File: src/rtl/stack_alu_sequencer.sv
// ============================================================================
// Module     : stack_alu_sequencer
// Description: Operand stack and sequencer for an external 8-bit stack ALU.
//              Optional DUP command is built when STACK_DUP_EN is defined.
// Revision   : 1.0
// ============================================================================
`default_nettype none

module stack_alu_sequencer #(
  parameter int W     = 8,
  parameter int DEPTH = 16
) (
  input  logic                       clk,
  input  logic                       rst,
  input  logic                       cmd_valid_i,
  output logic                       cmd_ready_o,
  input  logic [2:0]                 cmd_op_i,
  input  logic [W-1:0]               cmd_data_i,
  input  logic [2:0]                 cmd_fn_i,
  input  logic                       cmd_arg_cnt_i,
  output logic [W-1:0]               alu_a_o,
  output logic [W-1:0]               alu_b_o,
  output logic [2:0]                 alu_fn_sel_o,
  output logic                       alu_arg_cnt_o,
  input  logic [W-1:0]               alu_q_i,
  output logic [W-1:0]               tos_o,
  output logic [$clog2(DEPTH+1)-1:0] depth_o,
  output logic                       empty_o,
  output logic                       full_o,
  output logic                       pop_valid_o,
  output logic [W-1:0]               pop_data_o,
  output logic                       err_ovf_o,
  output logic                       err_unf_o
);

  localparam int c_dw = $clog2(DEPTH + 1);
  localparam int c_rw = DEPTH - 1;
  localparam int c_aw = (c_rw > 1) ? $clog2(c_rw) : 1;
  localparam logic [c_dw-1:0] c_full = c_dw'(DEPTH);

  localparam logic [2:0] c_op_clr  = 3'b000;
  localparam logic [2:0] c_op_push = 3'b001;
  localparam logic [2:0] c_op_pop  = 3'b010;
  localparam logic [2:0] c_op_alu  = 3'b011;
`ifdef STACK_DUP_EN
  localparam logic [2:0] c_op_dup  = 3'b100;
`endif

  typedef enum logic [0:0] {S_IDLE = 1'b0, S_LOAD = 1'b1} state_t;

  state_t          state_q, state_d;
  logic [c_dw-1:0] depth_q, depth_d;
  logic [W-1:0]    tos_q, tos_d;
  logic            pop_valid_q, pop_valid_d;
  logic [W-1:0]    pop_data_q, pop_data_d;
  logic            err_ovf_q, err_ovf_d;
  logic            err_unf_q, err_unf_d;
  logic            bin_q, bin_d;
  logic [2:0]      fn_q, fn_d;
  logic            arg_q, arg_d;
  logic [W-1:0]    rd_data_q;
  logic [W-1:0]    mem_q [c_rw];

  logic            w_push_req;
  logic [W-1:0]    w_push_val;
  logic            w_wr_en;
  logic            w_rd_en;
  logic [c_aw-1:0] w_wr_addr;
  logic [c_aw-1:0] w_rd_addr;

  // Old TOS spills to ram[depth-1]; NOS lives at ram[depth-2].
  assign w_wr_addr = c_aw'(depth_q - c_dw'(1));
  assign w_rd_addr = c_aw'(depth_q - c_dw'(2));

  always_comb begin
    state_d       = state_q;
    depth_d       = depth_q;
    tos_d         = tos_q;
    pop_valid_d   = 1'b0;
    pop_data_d    = pop_data_q;
    err_ovf_d     = err_ovf_q;
    err_unf_d     = err_unf_q;
    bin_d         = bin_q;
    fn_d          = fn_q;
    arg_d         = arg_q;
    w_push_req    = 1'b0;
    w_push_val    = cmd_data_i;
    w_wr_en       = 1'b0;
    w_rd_en       = 1'b0;
    alu_a_o       = tos_q;
    alu_b_o       = tos_q;
    alu_fn_sel_o  = cmd_fn_i;
    alu_arg_cnt_o = cmd_arg_cnt_i;

    case (state_q)
      S_IDLE: begin
        if (cmd_valid_i) begin
          case (cmd_op_i)
            c_op_clr: begin
              err_ovf_d = 1'b0;
              err_unf_d = 1'b0;
            end
            c_op_push: w_push_req = 1'b1;
`ifdef STACK_DUP_EN
            c_op_dup: begin
              if (depth_q == '0) begin
                err_unf_d = 1'b1;
              end else begin
                w_push_req = 1'b1;
                w_push_val = tos_q;
              end
            end
`endif
            c_op_pop: begin
              if (depth_q == '0) begin
                err_unf_d = 1'b1;
              end else begin
                pop_data_d  = tos_q;
                pop_valid_d = 1'b1;
                depth_d     = depth_q - c_dw'(1);
                if (depth_q != c_dw'(1)) begin
                  state_d = S_LOAD;
                  bin_d   = 1'b0;
                  w_rd_en = 1'b1;
                end
              end
            end
            c_op_alu: begin
              if (!cmd_arg_cnt_i) begin
                if (depth_q == '0) err_unf_d = 1'b1;
                else               tos_d     = alu_q_i;
              end else if (depth_q < c_dw'(2)) begin
                err_unf_d = 1'b1;
              end else begin
                state_d = S_LOAD;
                bin_d   = 1'b1;
                fn_d    = cmd_fn_i;
                arg_d   = cmd_arg_cnt_i;
                w_rd_en = 1'b1;
              end
            end
            default: ;
          endcase
        end
      end
      S_LOAD: begin
        alu_a_o       = rd_data_q;
        alu_fn_sel_o  = fn_q;
        alu_arg_cnt_o = arg_q;
        state_d       = S_IDLE;
        if (bin_q) begin
          tos_d   = alu_q_i;
          depth_d = depth_q - c_dw'(1);
        end else begin
          tos_d = rd_data_q;
        end
      end
      default: state_d = S_IDLE;
    endcase

    if (w_push_req) begin
      if (depth_q == c_full) begin
        err_ovf_d = 1'b1;
      end else begin
        w_wr_en = (depth_q != '0);
        tos_d   = w_push_val;
        depth_d = depth_q + c_dw'(1);
      end
    end
  end

  always_ff @(posedge clk) begin
    if (rst) begin
      state_q     <= S_IDLE;
      depth_q     <= '0;
      tos_q       <= '0;
      pop_valid_q <= 1'b0;
      pop_data_q  <= '0;
      err_ovf_q   <= 1'b0;
      err_unf_q   <= 1'b0;
      bin_q       <= 1'b0;
      fn_q        <= 3'b000;
      arg_q       <= 1'b0;
    end else begin
      state_q     <= state_d;
      depth_q     <= depth_d;
      tos_q       <= tos_d;
      pop_valid_q <= pop_valid_d;
      pop_data_q  <= pop_data_d;
      err_ovf_q   <= err_ovf_d;
      err_unf_q   <= err_unf_d;
      bin_q       <= bin_d;
      fn_q        <= fn_d;
      arg_q       <= arg_d;
    end
  end

  // Stack RAM: contents survive reset, read data registered at the accept edge.
  always_ff @(posedge clk) begin
    if (w_wr_en) mem_q[w_wr_addr] <= tos_q;
    if (w_rd_en) rd_data_q <= mem_q[w_rd_addr];
  end

  assign cmd_ready_o = (state_q == S_IDLE);
  assign tos_o       = tos_q;
  assign depth_o     = depth_q;
  assign empty_o     = (depth_q == '0);
  assign full_o      = (depth_q == c_full);
  assign pop_valid_o = pop_valid_q;
  assign pop_data_o  = pop_data_q;
  assign err_ovf_o   = err_ovf_q;
  assign err_unf_o   = err_unf_q;

endmodule

`default_nettype wire

File: config.mk
export PLATFORM = asap7
export DESIGN_NAME = stack_alu_sequencer
export DESIGN_NICKNAME = d
export VERILOG_FILES = /design/src/rtl/stack_alu_sequencer.sv
export SDC_FILE = /design/constraint.sdc
export NUM_CORES = 1
export LEC_CHECK = 0
export ABC_AREA = 0
export BUFFER_PORTS_ARGS = -buffer_cell BUFx4_ASAP7_75t_R
export CAP_MARGIN = 30
export CORE_AREA = 1 1 15.8 16
export CORNER = BC
export CTS_BUF_LIST = BUFx4_ASAP7_75t_R
export CTS_CLUSTER_DIAMETER = 10
export DETAILED_ROUTE_END_ITERATION = 10
export DIE_AREA = 0 0 16.8 17
export PLACE_DENSITY = 0.75
export REMOVE_ABC_BUFFERS = 1
export SYNTH_ARGS = -nofsm -noshare
export SYNTH_HDL_FRONTEND = slang
export SYNTH_SLANG_ARGS = --single-unit
export TNS_END_PERCENT = 5
File: constraint.sdc
# times in ps, capacitances in fF
create_clock -name clk -period 240 [get_ports clk]
set_input_delay 0 -clock clk [delete_from_list [all_inputs] [get_ports clk]]
set_output_delay 0 -clock clk [all_outputs]
set_load 2 [all_outputs]
==> reports/metrics.cfg, run 1 <==
[synth]
synth_comb_area_leader=compound AO/OA/AOI/OAI gates
avgSynthCellArea_um2=0.129
yosysWarnings=1
synth_cells=919
synth.yosys.seq_area_share_pct=38.8
synth-adder-area-share_pct=0
synth.distinct_cells=38
netlist_area_um2=119
synthSimpleGateAreaFrac_pct=24.2
synth-seq-cells=158
synth_compound_area_share_pct=26.8
synth_xor_area_share_pct=0.946

[setup_path]
cpMaxStageDelayCell=DFFHQNx1
worst_r2r_endpoint=pop_data_o[3]
cp_max_fo=17
reg2reg_depth=8
rrSetupSlack_ps=9
path_cells=AND4x2 -> NAND2x2 -> INVx4 -> OR5x1 -> BUFx2 -> BUFx3 -> NAND2x1 -> OA211x2
crit_family=simple AND/OR/NAND/NOR gates
crit_buf_inv=3
critPathRequiredTime_ps=289
max_stage_delay_ps=55
worstSetupPathType=register to register
cp-start-kind=register
rr_startpoint=depth_o[0]
critPathArrivalTime_ps=280
crit_path_end_kind=register

[cts]
cts_sinks=158
tritoncts=done
cts_made_buffers=17
h-tree-depth=4
clockBufferDepth=2
postCtsSetupBuffers=0
clock_latency_ps=58
cts.clk_slew.worst_paths_ps=22
cts_root_buf=BUFx4

[timing]
setup_viol=0
hold_viol_final=0
fmax_mhz=4320
setup_slack_ps=8.51
finalMaxSlewViolations=0
fin_tns_setup_ps=0
slew-limit-headroom_pct=68.0
skew_ps=4.30
worst_pin_slew_ps=103
holdWs_ps=2.53
period_share_pct=96.5
post-route-min-period_ps=231
grt_setup_unrepaired=false

[route]
drt_iter0_markers=185
drtPass1Iterations=4
via_per_inst=7.57
wire_per_inst_um=2.31
routed_wl_um=2620
antenna_left=0
num_vias=8580
drc_errors=0

[pwr]
powerDensity_nw_per_um2=16600
ir_worst_vdd_v=0.00631
p_leak_nw=97.2

[placement]
io_buffers=72
dp.cells=1053
place_congestion=0.580
dpl_worst_slack_ps=10.4
hpwlAfterDp_um=1740

[floorplan]
initial_core_util_pct=54.2
die-area_um2=286
die_width_um=16.8
core_um2=219
num_rows=55
io_pins=73
die_h_um=17

[global_route]
grt_remaining_overflow=0
grt_pass1_vias=7571
grt_max_degree=45
grt_pass1_wl_um=4040
track_usage_pct=11.1

[flow_run]
cap_violations=0

[worst_hold_path]
hold_path_end=alu_b_o[6]
hp-start=cmd_data_i[6]
hold_class=primary input to register
holdPathStages=5

[final_layout]
drive_gt1_share_pct=47.9
diodes=0
fin_cells=1133
area_delta_synth_final_pct=11.9
nNetsFinal=1036
fin_util_pct=60.7

[status]
status=finished, final reports clean

==> cells by family (layout without fill, tap and decap cells) <==
logic type             Yosys count  in the layout
AND/OR/NAND/NOR                316            316
flip-flops                     158            158
AO/OA/AOI/OAI                  277            277
XOR/XNOR                         7              7
buffers and inverters          161            265
==> layout make-up <==
| type | count | area, um2 |
|---|---|---|
| Clock inverter | 15 | 2.22 |
| Fill cell | 1098 | 86.1 |
| Sequential cell | 158 | 46.1 |
| Tap cell | 110 | 3.21 |
| Timing Repair Buffer | 162 | 14.8 |
| Multi-Input combinational cell | 600 | 61.6 |
| Inverter | 71 | 3.16 |
| Clock buffer | 17 | 1.74 |
==> worst max-delay path by stage <==
| stage | startpoint | endpoint | slack [ps] | cells past startpoint |
|---|---|---|---|---|
| 2_1_floorplan | depth_o[1] | mem_q[1][0] | -185 | 5 |
| 3_3_place_gp | state_q | mem_q[4][1] | 14 | 5 |
| 3_5_place_dp | state_q | mem_q[4][5] | 10 | 5 |
| 4_1_cts | state_q | mem_q[5][6] | 13 | 4 |
| 5_1_grt | state_q | alu_fn_sel_o[0] | 2 | 5 |
| 6_report | depth_o[0] | pop_data_o[3] | 9 | 8 |
==> registers in the layout (all words and copies together), names as in the netlist <==
| name | count |
|---|---|
| state_q | 1 |
| bin_q | 1 |
| err_unf_o | 1 |
| pop_data_o | 8 |
| rd_data_q | 8 |
| err_ovf_o | 1 |
| fn_q | 3 |
| mem_q | 120 |
| pop_valid_o | 1 |
| alu_b_o | 8 |
| arg_q | 1 |
| depth_o | 5 |
==> per-layer routing <==
metal / GRT usage [%] / routed length [um] / up-vias
M7: 0 / 0 / -
M3: 21.5 / 1230 / 534
M4: 3.02 / 280 / 64
M1: - / - / 3315
M5: 1.99 / 49 / 0
M2: 27.8 / 1060 / 4667
M6: 0 / 0 / 0
==> worst register-to-register path, stage by stage (launching register included) <==
cell      delay (ps)
DFFHQNx1          55
AND4x2            28
NAND2x2           14
INVx4             12
OR5x1             37
BUFx2             16
BUFx3             22
NAND2x1           21
OA211x2           20
==> cell usage in the layout, fill, tap and decap left out, drive strengths merged, types with 2 or more instances in the layout <==
master   count
AND5         3
AND3         8
AOI21       23
INV         83
XNOR2        5
NOR2        15
OR5          3
AND4        13
AO32         2
OA31         7
OA211       79
OA21       129
OR3         23
BUF        179
NAND2      170
AO21        15
OR2          4
AND2        54
OA222        7
DFFHQN     158
CKINVDC      3
OAI22        3
NOR3         2
XOR2         2
OR4         20
AOI211       8
==> timing repair <==
action / in CTS / in global routing
endpoints found under the setup margin: 3 / 0
endpoints found under the hold margin: 21 / 1
hold buffers: 47 / 1
resized for setup: 1 / 0
==> through the flow <==
step                power (mW)  area (um2)
floorplan                 1.46         111
global placement          1.56         125
detailed placement        1.56         125
CTS                       2.20         133
global route              2.25         133
finish                    2.20         133
==> report_power, final <==
group | leakage (nW) | internal [mW] | switching [mW]
logic | 72.9 | 0.221 | 0.180
registers | 21.7 | 1.09 | 0.0522
clock network | 2.58 | 0.223 | 0.438
total | 97.2 | 1.53 | 0.670
==> Yosys cell counts (all sizes together) <==
library cell | n | area share [%]
OR4 | 20 | 1.7
OA222 | 7 | 1.0
AND3 | 8 | 0.59
AOI21 | 23 | 2.3
AO32 | 2 | 0.20
BUF | 90 | 6.6
OA33 | 1 | 0.12
AO22 | 1 | 0.11
XOR2 | 2 | 0.27
XNOR2 | 5 | 0.68
AND2 | 54 | 4.0
OR3 | 23 | 1.7
AO221 | 1 | 0.12
AO33 | 1 | 0.12
INV | 71 | 2.7
OA21 | 129 | 11
NOR3 | 2 | 0.27
OA31 | 7 | 1.3
OR2 | 4 | 0.29
NOR2 | 15 | 1.1
OA211 | 79 | 7.8
OAI22 | 3 | 0.37
AND4 | 13 | 1.1
NAND2 | 170 | 13
OR5 | 3 | 0.29
AOI211 | 8 | 1.2
DFFHQN | 158 | 39
AO21 | 15 | 1.1
AND5 | 3 | 0.29
NAND3 | 1 | 0.14
No activity file was read; power rests on OpenSTA's default activity.
==> run 2: changes to the inputs <==
Settings changed: ABC_CLOCK_PERIOD_IN_PS set to 280.
Clock period 240 ps to 280 ps, I/O delays scaled along.
==> reports/metrics.cfg, run 2 (synthesis results as in run 1) <==
[floorplan]
core_um2=219
num_rows=55
initial_core_util_pct=54.2
die-area_um2=286
die_h_um=17
die_width_um=16.8
io_pins=73

[setup_path]
reg2reg_depth=8
crit_buf_inv=3
crit_path_end_kind=register
crit_family=simple AND/OR/NAND/NOR gates
critPathRequiredTime_ps=330
cp-start-kind=register
max_stage_delay_ps=65
critPathArrivalTime_ps=308
cp_max_fo=17
worstSetupPathType=register to register
path_cells=AND4x2 -> NAND2x2 -> INVx4 -> OR5x1 -> BUFx2 -> BUFx3 -> NAND2x1 -> OA211x2
worst-path-stages=8
cpMaxStageDelayCell=DFFHQNx1

[route]
dr_wl_m4_um=264
num_vias=8535
drt_iter0_markers=262
via_per_inst=7.58
route.m3.wl_um=1240
drtPass1Iterations=4
antenna_left=0
routed_wl_um=2620
m2_length_um=1070
wire_per_inst_um=2.33
drc_errors=0

[final_layout]
largest_register_ffs=120
diodes=0
regMostFlops=mem_q
area_delta_synth_final_pct=11.5
nNetsFinal=1029
drive_gt1_share_pct=47.5
mostFrequentLayoutCell=NAND2x1
final_cell_mix=NAND2x1 (168), DFFHQNx1 (157), OA21x2 (129)

[pwr]
ir_worst_vdd_v=0.00601
powerDensity_nw_per_um2=14200
p_leak_nw=95.2
fin_total_pwr_mw=1.88

[flow_run]
cap_violations=0

[status]
status=finished, final reports clean

[cts]
clock_latency_ps=59
cts_made_buffers=17
tritoncts=done
clockBufferDepth=2
cts_sinks=158
cts_root_buf=BUFx4
h-tree-depth=4
cts.clk_slew.worst_paths_ps=25

[timing]
fmax_mhz=3870
setup_slack_ps=21.7
slew-limit-headroom_pct=66.3
period_share_pct=92.3
post-route-min-period_ps=258
finalMaxSlewViolations=0
grt_setup_unrepaired=false
skew_ps=5.22
setup_viol=0
worst_pin_slew_ps=108
hold_viol_final=0

[global_route]
grt_pass1_vias=7397
grt_remaining_overflow=0
track_usage_pct=11.1
grt_max_degree=61
grt_pass1_wl_um=3970

[placement]
dpl_worst_slack_ps=32.4
io_buffers=72
hpwlAfterDp_um=1720
place_congestion=0.582

[worst_hold_path]
hold_class=primary input to register
holdPathStages=4

[run 2: timing repair]
action	4_1_cts	5_1_grt
resized for setup	0	1
setup buffers	0	0
hold buffers	53	0
hold endpoints to repair	22	0
endpoints found under the setup margin	0	3
[run 2: area by class of cell]
class                      instances  area, um2
inverter                          71       3.16
clock buffer                      17       1.74
sequential                       158       46.1
multi-input combinational        600       61.6
tap                              110       3.21
clock inverter                    15       2.62
timing repair buffer             155       13.9
fill                            1092       86.6
[run 2: report_power, final]
group	internal, mW	switching [mW]
Clock	0.191	0.373
Combinational	0.188	0.153
Sequential	0.931	0.0453
[run 2: worst paths after layout]
kind,from,endpoint,slack [ps]
max reg2reg,depth_o[0],pop_data_o[3],22
min reg2reg,mem_q[9][1],mem_q[9][1],37
max,depth_o[0],pop_data_o[3],22
min,cmd_op_i[0],err_unf_o,2
[run 2: metrics by stage]
stage | setup TNS [ps] | hold WS [ps] | instance area, um2 | util (%) | std cells
floorplan | -14855 | -5.27 | 111 | - | 829
global placement | 0 | 20.5 | 124 | 56.7 | 1041
detailed placement | 0 | 20.9 | 124 | 56.7 | 1041
CTS | 0 | 0.0326 | 132 | 60.4 | 1126
global route | 0 | 0.162 | 132 | 60.4 | 1126
finish | 0 | 1.67 | 132 | 60.4 | 1126
[run 2: worst reg2reg max path, stage delays in order (launching register included)]
cell	delay [ps]
DFFHQNx1	65
AND4x2	30
NAND2x2	25
INVx4	16
OR5x1	37
BUFx2	16
BUFx3	22
NAND2x1	20
OA211x2	20
[run 2: layer usage]
metal	global-route usage (%)	share of wire [%]
M7	0	0
M3	21.4	47
M5	2.00	1.9
M4	2.96	10
M6	0	0
M2	27.7	41
